File: config.mk
export PLATFORM = asap7
export DESIGN_NAME = key_debounce
export DESIGN_NICKNAME = d
export VERILOG_FILES = /design/src/rtl/key_pkg.sv /design/src/rtl/key_debounce_ch.sv /design/src/rtl/key_debounce.sv
export SDC_FILE = /design/constraint.sdc
export NUM_CORES = 1
export LEC_CHECK = 0
export BUFFER_PORTS_ARGS = -buffer_cell BUFx4_ASAP7_75t_R
export CORE_AREA = 1 1 13.7 13.9
export CORNER = BC
export DETAILED_ROUTE_END_ITERATION = 8
export DIE_AREA = 0 0 14.7 14.9
export PLACE_DENSITY = 0.6
export REMOVE_ABC_BUFFERS = 1
export SETUP_SLACK_MARGIN = 10.0
export SLEW_MARGIN = 10
export SYNTH_ARGS = -nofsm -noshare
export SYNTH_HDL_FRONTEND = slang
export SYNTH_SLANG_ARGS = --single-unit
export TNS_END_PERCENT = 100
File: constraint.sdc
# times in ps, capacitances in fF
create_clock -name clk -period 390 [get_ports clk]
set_input_delay 58.5 -clock clk [delete_from_list [all_inputs] [get_ports clk]]
set_output_delay 58.5 -clock clk [all_outputs]
set_load 1 [all_outputs]
File: src/rtl/key_pkg.sv
// key_pkg: shared definitions for the push-button debouncer.
//   - key_state_e : per-key debounce FSM encoding
//   - *_DEF       : default timing constants used by key_debounce and key_debounce_ch
package key_pkg;

  typedef enum logic [1:0] {
    IDLE          = 2'd0,
    CHECK_PRESS   = 2'd1,
    PRESSED       = 2'd2,
    CHECK_RELEASE = 2'd3
  } key_state_e;

  localparam int DB_CYCLES_DEF     = 16;
  localparam int CNT_W_DEF         = 16;
  localparam int REPEAT_DELAY_DEF  = 64;
  localparam int REPEAT_PERIOD_DEF = 16;

endpackage

File: src/rtl/key_debounce_ch.sv
// key_debounce_ch: one button channel -- two-flop synchroniser, debounce FSM,
// stability counter and (with KEY_AUTOREPEAT_EN defined) a hold-to-repeat counter.
//
// Ports:
//   clk       in   system clock
//   Reset     in   synchronous, active-high reset
//   raw_key   in   asynchronous button line, active-high
//   key_level out  debounced level (registered)
//   key_pulse out  one-cycle pulse on accepted press / repeat (registered)
//
// Optional feature macro: KEY_AUTOREPEAT_EN (adds REPEAT_DELAY / REPEAT_PERIOD).
//
// state         | meaning
// --------------+-----------------------------------------------------------
// IDLE          | key released and stable
// CHECK_PRESS   | s2 went high, counting stable-high cycles before accepting
// PRESSED       | press accepted, level high (repeat timer runs here)
// CHECK_RELEASE | s2 went low, counting stable-low cycles before releasing
module key_debounce_ch
  import key_pkg::*;
#(
  parameter int DB_CYCLES     = DB_CYCLES_DEF,
  parameter int CNT_W         = CNT_W_DEF
`ifdef KEY_AUTOREPEAT_EN
  ,
  parameter int REPEAT_DELAY  = REPEAT_DELAY_DEF,
  parameter int REPEAT_PERIOD = REPEAT_PERIOD_DEF
`endif
) (
  input  logic clk,
  input  logic Reset,
  input  logic raw_key,
  output logic key_level,
  output logic key_pulse
);

  // DB_CYCLES >= 2 and 2**CNT_W > DB_CYCLES are assumed; the counter stops at CNT_LAST.
  localparam logic [CNT_W-1:0] CNT_LAST = CNT_W'(DB_CYCLES - 1);

  key_state_e       state_q, state_d;
  logic [CNT_W-1:0] cnt_q, cnt_d;
  logic [1:0]       sync_q, sync_d;
  logic             level_q, level_d;
  logic             pulse_q, pulse_d;
  logic             s2;

`ifdef KEY_AUTOREPEAT_EN
  // REPEAT_PERIOD <= REPEAT_DELAY is assumed so the reload value is non-negative.
  localparam int               RPT_W      = $clog2(REPEAT_DELAY) + 1;
  localparam logic [RPT_W-1:0] RPT_LAST   = RPT_W'(REPEAT_DELAY - 1);
  localparam logic [RPT_W-1:0] RPT_RELOAD = RPT_W'(REPEAT_DELAY - REPEAT_PERIOD);

  logic [RPT_W-1:0] rpt_q, rpt_d;
`endif

  assign s2 = sync_q[1];

  always_comb begin
    sync_d  = {sync_q[0], raw_key};
    state_d = state_q;
    cnt_d   = cnt_q;
    level_d = level_q;
    pulse_d = 1'b0;
`ifdef KEY_AUTOREPEAT_EN
    // Cleared everywhere except while holding in PRESSED, so any exit restarts the delay.
    rpt_d   = '0;
`endif
    case (state_q)
      IDLE: begin
        if (s2) begin
          state_d = CHECK_PRESS;
          cnt_d   = '0;
        end
      end
      CHECK_PRESS: begin
        if (!s2) begin
          state_d = IDLE;
        end else if (cnt_q != CNT_LAST) begin
          cnt_d = cnt_q + CNT_W'(1);
        end else begin
          state_d = PRESSED;
          level_d = 1'b1;
          pulse_d = 1'b1;
        end
      end
      PRESSED: begin
        if (!s2) begin
          state_d = CHECK_RELEASE;
          cnt_d   = '0;
        end
`ifdef KEY_AUTOREPEAT_EN
        else if (rpt_q == RPT_LAST) begin
          pulse_d = 1'b1;
          rpt_d   = RPT_RELOAD;
        end else begin
          rpt_d = rpt_q + RPT_W'(1);
        end
`endif
      end
      CHECK_RELEASE: begin
        if (s2) begin
          state_d = PRESSED;
        end else if (cnt_q != CNT_LAST) begin
          cnt_d = cnt_q + CNT_W'(1);
        end else begin
          state_d = IDLE;
          level_d = 1'b0;
        end
      end
      default: begin
        state_d = IDLE;
      end
    endcase
  end

  always_ff @(posedge clk) begin
    if (Reset) begin
      sync_q  <= '0;
      state_q <= IDLE;
      cnt_q   <= '0;
      level_q <= 1'b0;
      pulse_q <= 1'b0;
`ifdef KEY_AUTOREPEAT_EN
      rpt_q   <= '0;
`endif
    end else begin
      sync_q  <= sync_d;
      state_q <= state_d;
      cnt_q   <= cnt_d;
      level_q <= level_d;
      pulse_q <= pulse_d;
`ifdef KEY_AUTOREPEAT_EN
      rpt_q   <= rpt_d;
`endif
    end
  end

  assign key_level = level_q;
  assign key_pulse = pulse_q;

endmodule

File: src/rtl/key_debounce.sv
// key_debounce: N_KEYS debounced push-button channels plus a press encoder.
//
// Ports:
//   clk       in   system clock
//   Reset     in   synchronous, active-high reset
//   raw_key   in   [N_KEYS] asynchronous button lines, active-high
//   key_level out  [N_KEYS] debounced levels
//   key_pulse out  [N_KEYS] one-cycle press pulses
//   key_valid out  OR of key_pulse
//   key_code  out  [2] lowest-numbered key with a pulse, 0 when none
//   key_multi out  more than one pulse this cycle
//
// Optional feature macro: KEY_AUTOREPEAT_EN (hold-to-repeat pulses).
module key_debounce
  import key_pkg::*;
#(
  parameter int N_KEYS        = 4,
  parameter int DB_CYCLES     = DB_CYCLES_DEF,
  parameter int CNT_W         = CNT_W_DEF
`ifdef KEY_AUTOREPEAT_EN
  ,
  parameter int REPEAT_DELAY  = REPEAT_DELAY_DEF,
  parameter int REPEAT_PERIOD = REPEAT_PERIOD_DEF
`endif
) (
  input  logic              clk,
  input  logic              Reset,
  input  logic [N_KEYS-1:0] raw_key,
  output logic [N_KEYS-1:0] key_level,
  output logic [N_KEYS-1:0] key_pulse,
  output logic              key_valid,
  output logic [1:0]        key_code,
  output logic              key_multi
);

  for (genvar g = 0; g < N_KEYS; g++) begin : g_ch
    key_debounce_ch #(
      .DB_CYCLES     (DB_CYCLES),
      .CNT_W         (CNT_W)
`ifdef KEY_AUTOREPEAT_EN
      ,
      .REPEAT_DELAY  (REPEAT_DELAY),
      .REPEAT_PERIOD (REPEAT_PERIOD)
`endif
    ) u_ch (
      .clk       (clk),
      .Reset     (Reset),
      .raw_key   (raw_key[g]),
      .key_level (key_level[g]),
      .key_pulse (key_pulse[g])
    );
  end

  // Encoder is combinational from the pulse registers so it lines up with key_pulse.
  always_comb begin
    key_code = 2'd0;
    for (int i = N_KEYS - 1; i >= 0; i--) begin
      if (key_pulse[i]) begin
        key_code = 2'(i);
      end
    end
  end

  assign key_valid = |key_pulse;
  // Clearing the lowest set bit leaves something only if two or more bits were set.
  assign key_multi = |(key_pulse & (key_pulse - N_KEYS'(1)));

endmodule

==> impl_results.md, run 1 <==
- Status: finished, final reports clean
- WP data arrival: 283 ps
- H-tree Lvls: 3
- Unrepaired setup endpoints after global routing: no
- Worst-path clk slew: 22 ps
- Die area: 219.0 um^2
- Fin nets: 485
- Critical-path top delay cell: OR5x1
- CP Class: flop to flop
- Synth area leader: DFFHQNx1
- Synth top area share: 0.4054
- Drt first-iter violations: 91
- Dominant cells by area after synthesis: DFFHQNx1, OAI21x1, AND3x1, OA211x2, AND2x2
- Avg WL per Cell: 1.730 um
- Asr flop ratio synth: 0
- Die Height: 14.90 um
- Tcrit/Tclk final: 0.6132
- Max stage delay on crit path: 54 ps
- Commonest non-fill, non-tap cells in the layout: DFFHQNx1, INVx1, AND3x1, OAI21x1, BUFx4
- P_sw: 0.0001431 W
- Via-per-instance ratio: 7.064
- I/O pin count: 18
- Max Fclk: 4181 MHz
- Max_cap viols: 0
- Post-route ant nets: 0
- PostCTS Resize Cnt: 0
- PortBufs: 17
- Crit Path Max Fanout: 7
- Setup violators final: 0
- CTS tree: built
- GRT Overall Usage: 0.05878
- Avg Inst Size Synth: 0.1324 um^2
- CTS sink cnt: 88
- Main synth FF type: DFFHQNx1
- Post-route DRC: 0
- Critical Path RT: 433 ps
- Placed Cells: 562
- Critical path launch point type: flop
- Antenna diodes: 0
- Row count: 47
- Seq pwr share: 0.535
- Clock power frac: 0.429
- CTS max path bufs: 2
- # hold bufs at CTS: 0
- Via count: 4083
- Actual slew at the worst max-slew pin: 82.88 ps
- Routed WL: 1000 um
- Crit. End Element: flop
- CORE AREA: 160.4 um^2
- Fin. Hold Viols: 0
- Placed cell area: 65.80 um^2
- Dpl hpwl: 696.4 um
- Vias in the first global route: 3794
- Non-filler cells, final: 578
- Yosys Warn Count: 1
- Max-slew violations: 0
- CTS Root Cell: BUFx4
- Final min period: 239.2 ps
- Ratio of cells with drive above 1 in the final layout: 0.2707
- Seq/Total Area, Yosys: 0.4054
- Sw Ratio: 0.2241
- Syn Inst Count: 478
- Most common cell after layout, fill and taps aside: DFFHQNx1
- Drt first pass iters: 4
- Chip Width: 14.70 um
- Max transition margin: 0.7410
- Internal power: 0.0004953 W
- Initial core utilization: 0.3947
- #FFs+latches synth: 88
- Clock Latency Late Sink: 50 ps
- Post-Syn Area: 63.29 um^2
- Pin count of the biggest net entering global routing: 29
- CP cell instances: OR5x1 > OR5x1 > OR4x1 > XOR2x2 > AND2x4
- First-pass GRT wire length: 1704 um
- Max VDD drop: 2.722 mV
- Worst hold path type: input pin to flop
- Combinational share of power: 0.036
- Leak Pwr: 42.66 nW
- Distinct cells, synth: 34
- Setup_tns: 0 ps
- Power Density: 9366 nW/um^2
- GRT Residual Overflow: 0
- Hold_ws: 23.68 ps
- Final Cell Area: 68.16 um^2
- GPL Wtd Cong: 0.5231
- CP most frequent cell: OR5x1
- Worst Skew: 3.875 ps
- Cts bufs inserted: 9
- Area Growth Syn to Fin: 7.694%
- Post-CTS setup repair buffer count: 0
==> cells by family (layout without fill, tap and decap cells) <==
family	after synthesis	in the layout	share of synthesized area
AOI/OAI and AO/OA	103	103	0.1852
xor gates and xnor gates	19	19	0.04815
buffers and inverters	71	77	0.06220
and+or+nand+nor	196	196	0.2969
adders and majority gates	1	1	0.002073
DFF	88	88	0.4054
==> registers in the layout, indices dropped and copies added (netlist names) <==
name,flops
g_ch.u_ch.state_q,8
g_ch.u_ch.key_pulse,4
g_ch.u_ch.sync_q,8
g_ch.u_ch.key_level,4
g_ch.u_ch.cnt_q,64
==> layer usage <==
layer | share of wire | track usage | routed length, um | up-vias
M7 | 0 | 0 | 0 | -
M6 | 0 | 0 | 0 | 0
M5 | 0.021 | 0.01990 | 21 | 0
M4 | 0.062 | 0.02021 | 62 | 17
M3 | 0.47 | 0.1092 | 471 | 142
M2 | 0.44 | 0.1389 | 444 | 2226
M1 | - | - | - | 1698
==> worst max-delay path, delay by kind of cell (launching register included) <==
family	cells	cell delay [ps]
flip-flops	1	47
AND/OR/NAND/NOR	4	155
XOR/XNOR	1	30
==> area by class of cell <==
cell class / count / area (um^2)
Clock inverter: 4 / 0.3353
Sequential cell: 88 / 25.66
Tap cell: 94 / 2.741
Multi-Input combinational cell: 319 / 33.69
Fill cell: 750 / 92.19
Timing Repair Buffer: 18 / 1.823
Inverter: 43 / 1.881
Clock buffer: 12 / 2.027
==> power by group through the flow <==
| stage | Combinational [W] | Sequential [W] | Clock, W |
|---|---|---|---|
| after floorplan | 0.0000174 | 0.000355 | 0 |
| after global placement | 0.0000232 | 0.000356 | 0 |
| after detailed placement | 0.0000233 | 0.000356 | 0 |
| after CTS | 0.0000233 | 0.000342 | 0.000278 |
| after global routing | 0.0000245 | 0.000342 | 0.000287 |
| final | 0.0000231 | 0.000342 | 0.000274 |
==> metrics by stage <==
stage,setup slack [ps],util,power (W)
after global routing,146.7,0.4251,0.0006530
after detailed placement,147.7,0.4103,0.0003789
after global placement,150.3,0.4103,0.0003788
after floorplan,156.9,-,0.0003728
after CTS,151.5,0.4251,0.0006433
final,150.8,0.4251,0.0006384
==> cells in the mapped netlist (19+ instances only) <==
cell type and count:
AND3x1 27, NAND2x1 24, AND4x1 19, AO21x1 24, INVx1 43, AND2x2 25
OA211x2 20, DFFHQNx1 88, NOR2x1 20, OAI21x1 26, BUFx2 27, OR4x1 21
OR3x1 23
==> worst paths after layout <==
path,startpoint,slack [ps],end,cells after the start
min reg2reg,g_ch[0].u_ch.sync_q[0],30,g_ch[0].u_ch.sync_q[1],1
min,raw_key[3],24,g_ch[3].u_ch.sync_q[0],2
max reg2reg,g_ch[2].u_ch.cnt_q[3],151,g_ch[2].u_ch.cnt_q[14],5
max,g_ch[2].u_ch.cnt_q[3],151,g_ch[2].u_ch.cnt_q[14],5
Power figures use the tool's default switching activity.
==> inputs of run 2 (changes only) <==
==> constraint.sdc (replaced) <==
# times in ps, capacitances in fF
create_clock -name clk -period 223 [get_ports clk]
set_input_delay 33.45 -clock clk [delete_from_list [all_inputs] [get_ports clk]]
set_output_delay 33.45 -clock clk [all_outputs]
set_load 1 [all_outputs]
==> run 2 against run 1 <==
Against the previous run: global-route usage up 0.34 points; sequential power up 75%; clock power up 32%; count of clock-buffer cells in the layout grew 1; critical endpoint is now g_ch[1].u_ch.cnt_q[15]; largest power group unchanged.
==> impl_results.md, run 2 (synthesis gave the netlist of run 1 again) <==
- Filler cell count in the final layout: 798 (+6.4%)
- Worst-path clk slew: 21 ps (about the same)
- Cts bufs inserted: 9 (unchanged)
- Tcrit/Tclk final: 0.9289 (+0.3157)
- Actual slew at the worst max-slew pin: 66.09 ps (-16.78 ps)
- CTS Root Cell: BUFx4
- Crit Path Max Fanout: 6 (-1)
- Antenna diodes: 0 (unchanged)
- CTS sink cnt: 88 (unchanged)
- Top flop regs: g_ch.u_ch.cnt_q x64, g_ch.u_ch.state_q x8, g_ch.u_ch.sync_q x8
- WL M4: 54 um (-13%)
- CP Class: flop to flop
- Sw Ratio: 0.2326 (+0.008492)
- CP cell instances: OR4x1 > OR5x1 > BUFx3 > OR5x1 > XOR2x2 > AND2x2
- Routed WL: 1057 um (+5.7%)
- Initial core utilization: 0.3947 (unchanged)
- Most common cell after layout, fill and taps aside: DFFHQNx1
- Critical-path top delay cell: DFFHQNx1
- Post-route ant nets: 0 (unchanged)
- Die area: 219.0 um^2 (unchanged)
- CTS tree: built
- Fin. Hold Viols: 0 (unchanged)
- Worst hold path type: input pin to flop
- GPL Wtd Cong: 0.5172 (-1.1%)
- Worst Skew: 3.234 ps (-0.6409 ps)
- I/O pin count: 18 (unchanged)
- M2 wire length: 472 um (+6.3%)
- Via-per-instance ratio: 6.910 (-2.2%)
- Pin count of the biggest net entering global routing: 27 (-6.9%)
- Wire length on M3: 507 um (+7.6%)
- Placed Cells: 601 (+6.9%)
- Fin nets: 529 (+9.1%)
- Family with the most delay on the worst path: simple AND/OR/NAND/NOR gates
- Largest reg by FF count: g_ch.u_ch.cnt_q
- Max Fclk: 4827 MHz (+15%)
- Fin util: 0.4439 (+0.01882)
- Post-route DRC: 0 (unchanged)
- Worst path buffer plus inverter count: 1 (+1)
- Max VDD drop: 3.502 mV (+29%)
- Ratio of cells with drive above 1 in the final layout: 0.3302 (+0.05951)
- Combinational share of power: 0.046 (+0.010)
- Max-slew violations: 0 (unchanged)
- Setup WS pre-CTS: 12.92 ps (-134.7 ps)
- P_sw: 0.0002340 W (+64%)
- Drt first-iter violations: 132 (+45%)
- Final min period: 207.2 ps (-32.01 ps)
- Row count: 47 (unchanged)
- Max transition margin: 0.7935 (+0.05245)
- Crit. End Element: flop
- CORE AREA: 160.4 um^2 (unchanged)
- Dpl hpwl: 771.2 um (+11%)
- Origin of the critical flop-to-flop path: g_ch[1].u_ch.cnt_q[3]
- Critical path launch point type: flop
- Chip Width: 14.70 um (unchanged)
- Setup violators final: 0 (unchanged)
- Unrepaired setup endpoints after global routing: no
- Max_cap viols: 0 (unchanged)
- Post-CTS setup repair buffer count: 0 (unchanged)
- Worst Setup SP: g_ch[1].u_ch.cnt_q[3]
- H-tree Lvls: 3 (unchanged)
- GRT Residual Overflow: 0 (unchanged)
- Leak Pwr: 47.95 nW (+12%)
- Vias in the first global route: 4135 (+9.0%)
- Commonest non-fill, non-tap cells in the layout: DFFHQNx1, INVx1, BUFx3, AND3x1
- Critical Path RT: 264 ps (-170 ps)
- Status: finished, final reports clean
- Power Density: 14130 nW/um^2 (+51%)
- GRT Overall Usage: 0.06216 (+0.003379)
- Die Height: 14.90 um (unchanged)
- Via count: 4291 (+5.1%)
- Drt first pass iters: 4 (unchanged)
- Clock power frac: 0.360 (-0.069)
- Area Growth Syn to Fin: 12.46%
- Avg WL per Cell: 1.702 um (-1.6%)
- PortBufs: 17 (unchanged)
- Clock Latency Late Sink: 48 ps (about the same)
- WP data arrival: 248 ps (-35 ps)
- Internal power: 0.0007720 W (+56%)
- CP most frequent cell: OR5x1
- Non-filler cells, final: 621 (+7.4%)
- Max stage delay on crit path: 40 ps (-14 ps)
- First-pass GRT wire length: 1821 um (+6.9%)
- Number of flip-flops in the largest register: 64 (unchanged)
- CTS max path bufs: 2 (unchanged)
- Seq pwr share: 0.594 (+0.059)
- Hold_sp: Reset
- Fin worst setup slack: 15.84 ps (-135.0 ps)
-- run 2: changes by cell type in the layout (fill, tap and decap cells not counted), sizes merged --
cell	change
BUF	+45
INV	-2
-- run 2: worst paths after layout --
check	end	slack, ps	cells past startpoint
min	g_ch[1].u_ch.sync_q[1]	10	3
max	g_ch[1].u_ch.cnt_q[15]	16	6
min reg2reg	g_ch[1].u_ch.sync_q[1]	33	1
max reg2reg	g_ch[1].u_ch.cnt_q[15]	16	6
-- run 2: layout make-up --
cell class                      instances  area (um^2)  share of cell area
Inverter                               43        1.881             0.02642
Sequential cell                        88        25.66              0.3605
Clock buffer                           13        1.458             0.02048
Clock inverter                          2       0.1458            0.002048
Timing Repair Buffer                   62        5.599             0.07866
Multi-Input combinational cell        319        33.69              0.4734
Tap cell                               94        2.741             0.03851
-- run 2: worst reg2reg max path, stage delays in order (launching register included) --
cell	delay (ps)
DFFHQNx1	40
OR4x1	31
OR5x1	36
BUFx3	19
OR5x1	35
XOR2x2	25
AND2x2	14
-- run 2: timing repair --
action,in CTS,in global routing
hold endpoints to repair,6,0
hold buffers,5,0
endpoints found under the setup margin,0,0
gates resized for setup,0,0
-- run 2: layer usage --
metal  vias to the layer above  part of all wire  global-route usage
M7                           -                 0                   0
M6                           0                 0                   0
M5                           0             0.021             0.02158
M4                          18             0.051             0.01525
M3                         137              0.48              0.1188
M2                        2351              0.45              0.1480
M1                        1785                 -                   -
-- run 2: per-stage QoR --
step	instance area (um^2)	hold WS, ps	TNS [ps]	power [W]
floorplan	61.24	28.18	-13.71	0.0006520
global placement	69.21	33.04	0	0.0006650
detailed placement	69.21	33.11	0	0.0006653
CTS	71.18	8.766	0	0.001012
global route	71.18	7.654	0	0.001031
finish	71.18	10.38	0	0.001006
-- run 2: power by group through the flow --
stage	Clock, W	Sequential [W]	Combinational, W
2_1_floorplan	0	0.000622	0.0000304
3_3_place_gp	0	0.000621	0.0000441
3_5_place_dp	0	0.000621	0.0000445
5_1_grt	0.000385	0.000597	0.0000486
4_1_cts	0.000368	0.000597	0.0000466
6_report	0.000363	0.000597	0.0000462
==> inputs of run 3 (changes only) <==
--- a/config.mk
+++ b/config.mk
@@ -5,12 +5,12 @@
 export SDC_FILE = /design/constraint.sdc
 export NUM_CORES = 1
 export LEC_CHECK = 0
-export BUFFER_PORTS_ARGS = -buffer_cell BUFx4_ASAP7_75t_R
 export CORE_AREA = 1 1 13.7 13.9
 export CORNER = BC
 export DETAILED_ROUTE_END_ITERATION = 8
 export DIE_AREA = 0 0 14.7 14.9
-export PLACE_DENSITY = 0.6
+export DONT_BUFFER_PORTS = 1
+export PLACE_DENSITY = 0.59
 export REMOVE_ABC_BUFFERS = 1
 export SETUP_SLACK_MARGIN = 10.0
 export SLEW_MARGIN = 10
==> run 3 against run 2 <==
Against the previous run: cell count is 1.9% lower; worst setup slack worse by 0.38 ps; via count is 0.23% lower; non-clock buffer count is 12 lower; maximum frequency is 0.19% lower; largest cell class unchanged; first-iteration DRC count is 42% lower; hold slack worse by 6.8 ps.
==> impl_results.md, run 3 (synthesis gave the netlist of run 1 again) <==
- Post-route ant nets: 0 (unchanged)
- Via count: 4281 (-0.23%)
- Leak Pwr: 47.51 nW (-0.92%)
- Post-CTS setup repair buffer count: 0 (unchanged)
- Placed Cells: 584 (-2.8%)
- Fin util: 0.4399 (-0.004001)
- Drt first-iter violations: 76 (-42%)
- Die Height: 14.90 um (unchanged)
- Non-filler cells, final: 609 (-1.9%)
- Max-slew violations: 0 (unchanged)
- Via-per-instance ratio: 7.030 (+1.7%)
- Max VDD drop: 3.392 mV (-3.1%)
- Setup violators final: 0 (unchanged)
- Setup_tns: 0 ps (unchanged)
- CP Class: flop to flop
- P_sw: 0.0002406 W (+2.8%)
- CTS tree: built
- Critical Path RT: 265 ps (about the same)
- CTS max path bufs: 2 (unchanged)
- CP most frequent cell: OR5x1
- Sw Ratio: 0.2169 (-0.01574)
- Final min period: 207.5 ps (+0.3845 ps)
- Number of flip-flops in the largest register: 64 (unchanged)
- CTS sink cnt: 88 (unchanged)
- CP cell instances: OR5x1 > OR5x1 > OR4x1 > XOR2x2 > AND2x4
- Most common cell after layout, fill and taps aside: DFFHQNx1
- CTS Root Cell: BUFx4
- Critical path launch point type: flop
- Max transition margin: 0.7886 (-0.004823)
- Worst Skew: 3.466 ps (+0.2317 ps)
- Area Growth Syn to Fin: 11.45%
- Crit. End Element: flop
- Dpl hpwl: 741.3 um (-3.9%)
- Avg WL per Cell: 1.726 um (+1.4%)
- Crit Path Max Fanout: 4 (-2)
- GPL Wtd Cong: 0.5259 (+1.7%)
- Commonest non-fill, non-tap cells in the layout: DFFHQNx1, INVx1, BUFx3, AND3x1, OAI21x1
- Clock Latency Late Sink: 49 ps (about the same)
- Post-route DRC: 0 (unchanged)
- Internal power: 0.0008686 W (+13%)
- Power Density: 15730 nW/um^2 (+11%)
- Largest reg by FF count: g_ch.u_ch.cnt_q
- Combinational share of power: 0.040 (-0.006)
- Max stage delay on crit path: 46 ps (+6 ps)
- Status: finished, final reports clean
- Worst-path clk slew: 20 ps (about the same)
- Initial core utilization: 0.3947 (unchanged)
- Fin nets: 517 (-2.3%)
- Family with the most delay on the worst path: simple AND/OR/NAND/NOR gates
- Hold_ws: 3.589 ps (-6.788 ps)
- GRT Residual Overflow: 0 (unchanged)
- Worst hold path type: input pin to flop
- Fin. Hold Viols: 0 (unchanged)
- Critical-path top delay cell: DFFHQNx1
- Ratio of cells with drive above 1 in the final layout: 0.3146 (-0.01561)
- Pin count of the biggest net entering global routing: 29 (+7.4%)
- Actual slew at the worst max-slew pin: 67.64 ps (+1.543 ps)
- H-tree Lvls: 3 (unchanged)
- First-pass GRT wire length: 1776 um (-2.5%)
- Chip Width: 14.70 um (unchanged)
- Die area: 219.0 um^2 (unchanged)
- Max Fclk: 4818 MHz (-0.19%)
- Row count: 47 (unchanged)
- Routed WL: 1051 um (-0.57%)
- WP data arrival: 250 ps (+2 ps)
- Seq pwr share: 0.538 (-0.056)
- Max_cap viols: 0 (unchanged)
- Unrepaired setup endpoints after global routing: no
- PortBufs: 0 (-17)
- CORE AREA: 160.4 um^2 (unchanged)
- Tcrit/Tclk final: 0.9307 (+0.001724)
- GRT Overall Usage: 0.06105 (-0.001104)
- Antenna diodes: 0 (unchanged)
- Vias in the first global route: 3936 (-4.8%)
- Clock power frac: 0.422 (+0.062)
- Cts bufs inserted: 9 (unchanged)
- I/O pin count: 18 (unchanged)
- Top flop regs: g_ch.u_ch.cnt_q x64, g_ch.u_ch.state_q x8, g_ch.u_ch.sync_q x8
- Worst path buffer plus inverter count: 0 (-1)
- Drt first pass iters: 4 (unchanged)
run 3: cell count changes in the layout (fill, tap and decap cells not counted):
cell    before  now
BUFx4       26    9
BUFx2        6   11
BUFx24       0    2
BUFx4f       2    0
BUFx3       40   39
BUFx6f       0    1
INVx3        2    1
INVx5        0    1
run 3: tightest hold or removal path: stages:
cell    delay [ps]
OR3x1            9
INVx1            5
AO33x2          17
run 3: layer usage:
metal,wire (um),global-route usage,up-vias
M2,459,0.1448,2356
M6,0,0,0
M1,-,-,1761
M3,507,0.1169,147
M7,0,0,-
M4,63,0.01617,17
M5,21,0.02046,0
run 3: path summary, 6_finish.rpt:
path                                             start                     end  slack, ps  cells after the start
worst min register to register  g_ch[1].u_ch.sync_q[0]  g_ch[1].u_ch.sync_q[1]         32                      1
worst min-delay path                             Reset   g_ch[3].u_ch.cnt_q[9]          4                      3
worst max register to register   g_ch[2].u_ch.cnt_q[3]  g_ch[2].u_ch.cnt_q[14]         15                      5
worst max-delay path             g_ch[2].u_ch.cnt_q[3]  g_ch[2].u_ch.cnt_q[14]         15                      5
run 3: through the flow:
step           worst slack, ps  power [W]  instance area, um^2
2_1_floorplan           -10.15  0.0006520                61.24
3_3_place_gp             15.02  0.0006583                67.53
3_5_place_dp             12.74  0.0006584                67.53
4_1_cts                  16.16   0.001116                70.54
5_1_grt                  10.67   0.001135                70.54
6_report                 15.46   0.001109                70.54
run 3: power by group through the flow:
stage | clock network (W) | logic [W] | registers [W]
3_5_place_dp | 0 | 0.0000375 | 0.000621
4_1_cts | 0.000474 | 0.0000443 | 0.000597
3_3_place_gp | 0 | 0.0000374 | 0.000621
2_1_floorplan | 0 | 0.0000304 | 0.000622
5_1_grt | 0.000491 | 0.0000467 | 0.000597
6_report | 0.000468 | 0.0000441 | 0.000597
run 3: final cells by class:
type	instances	area (um^2)
clock buffer	13	2.100
tap	94	2.741
timing repair buffer	50	4.287
sequential	88	25.66
multi-input combinational	319	33.69
clock inverter	2	0.1750
fill	804	89.81
inverter	43	1.881
run 3: what timing repair did:
item                                   4_1_cts  5_1_grt
gates resized for setup                      0        0
endpoints found under the hold margin       20        0
hold buffers                                10        0
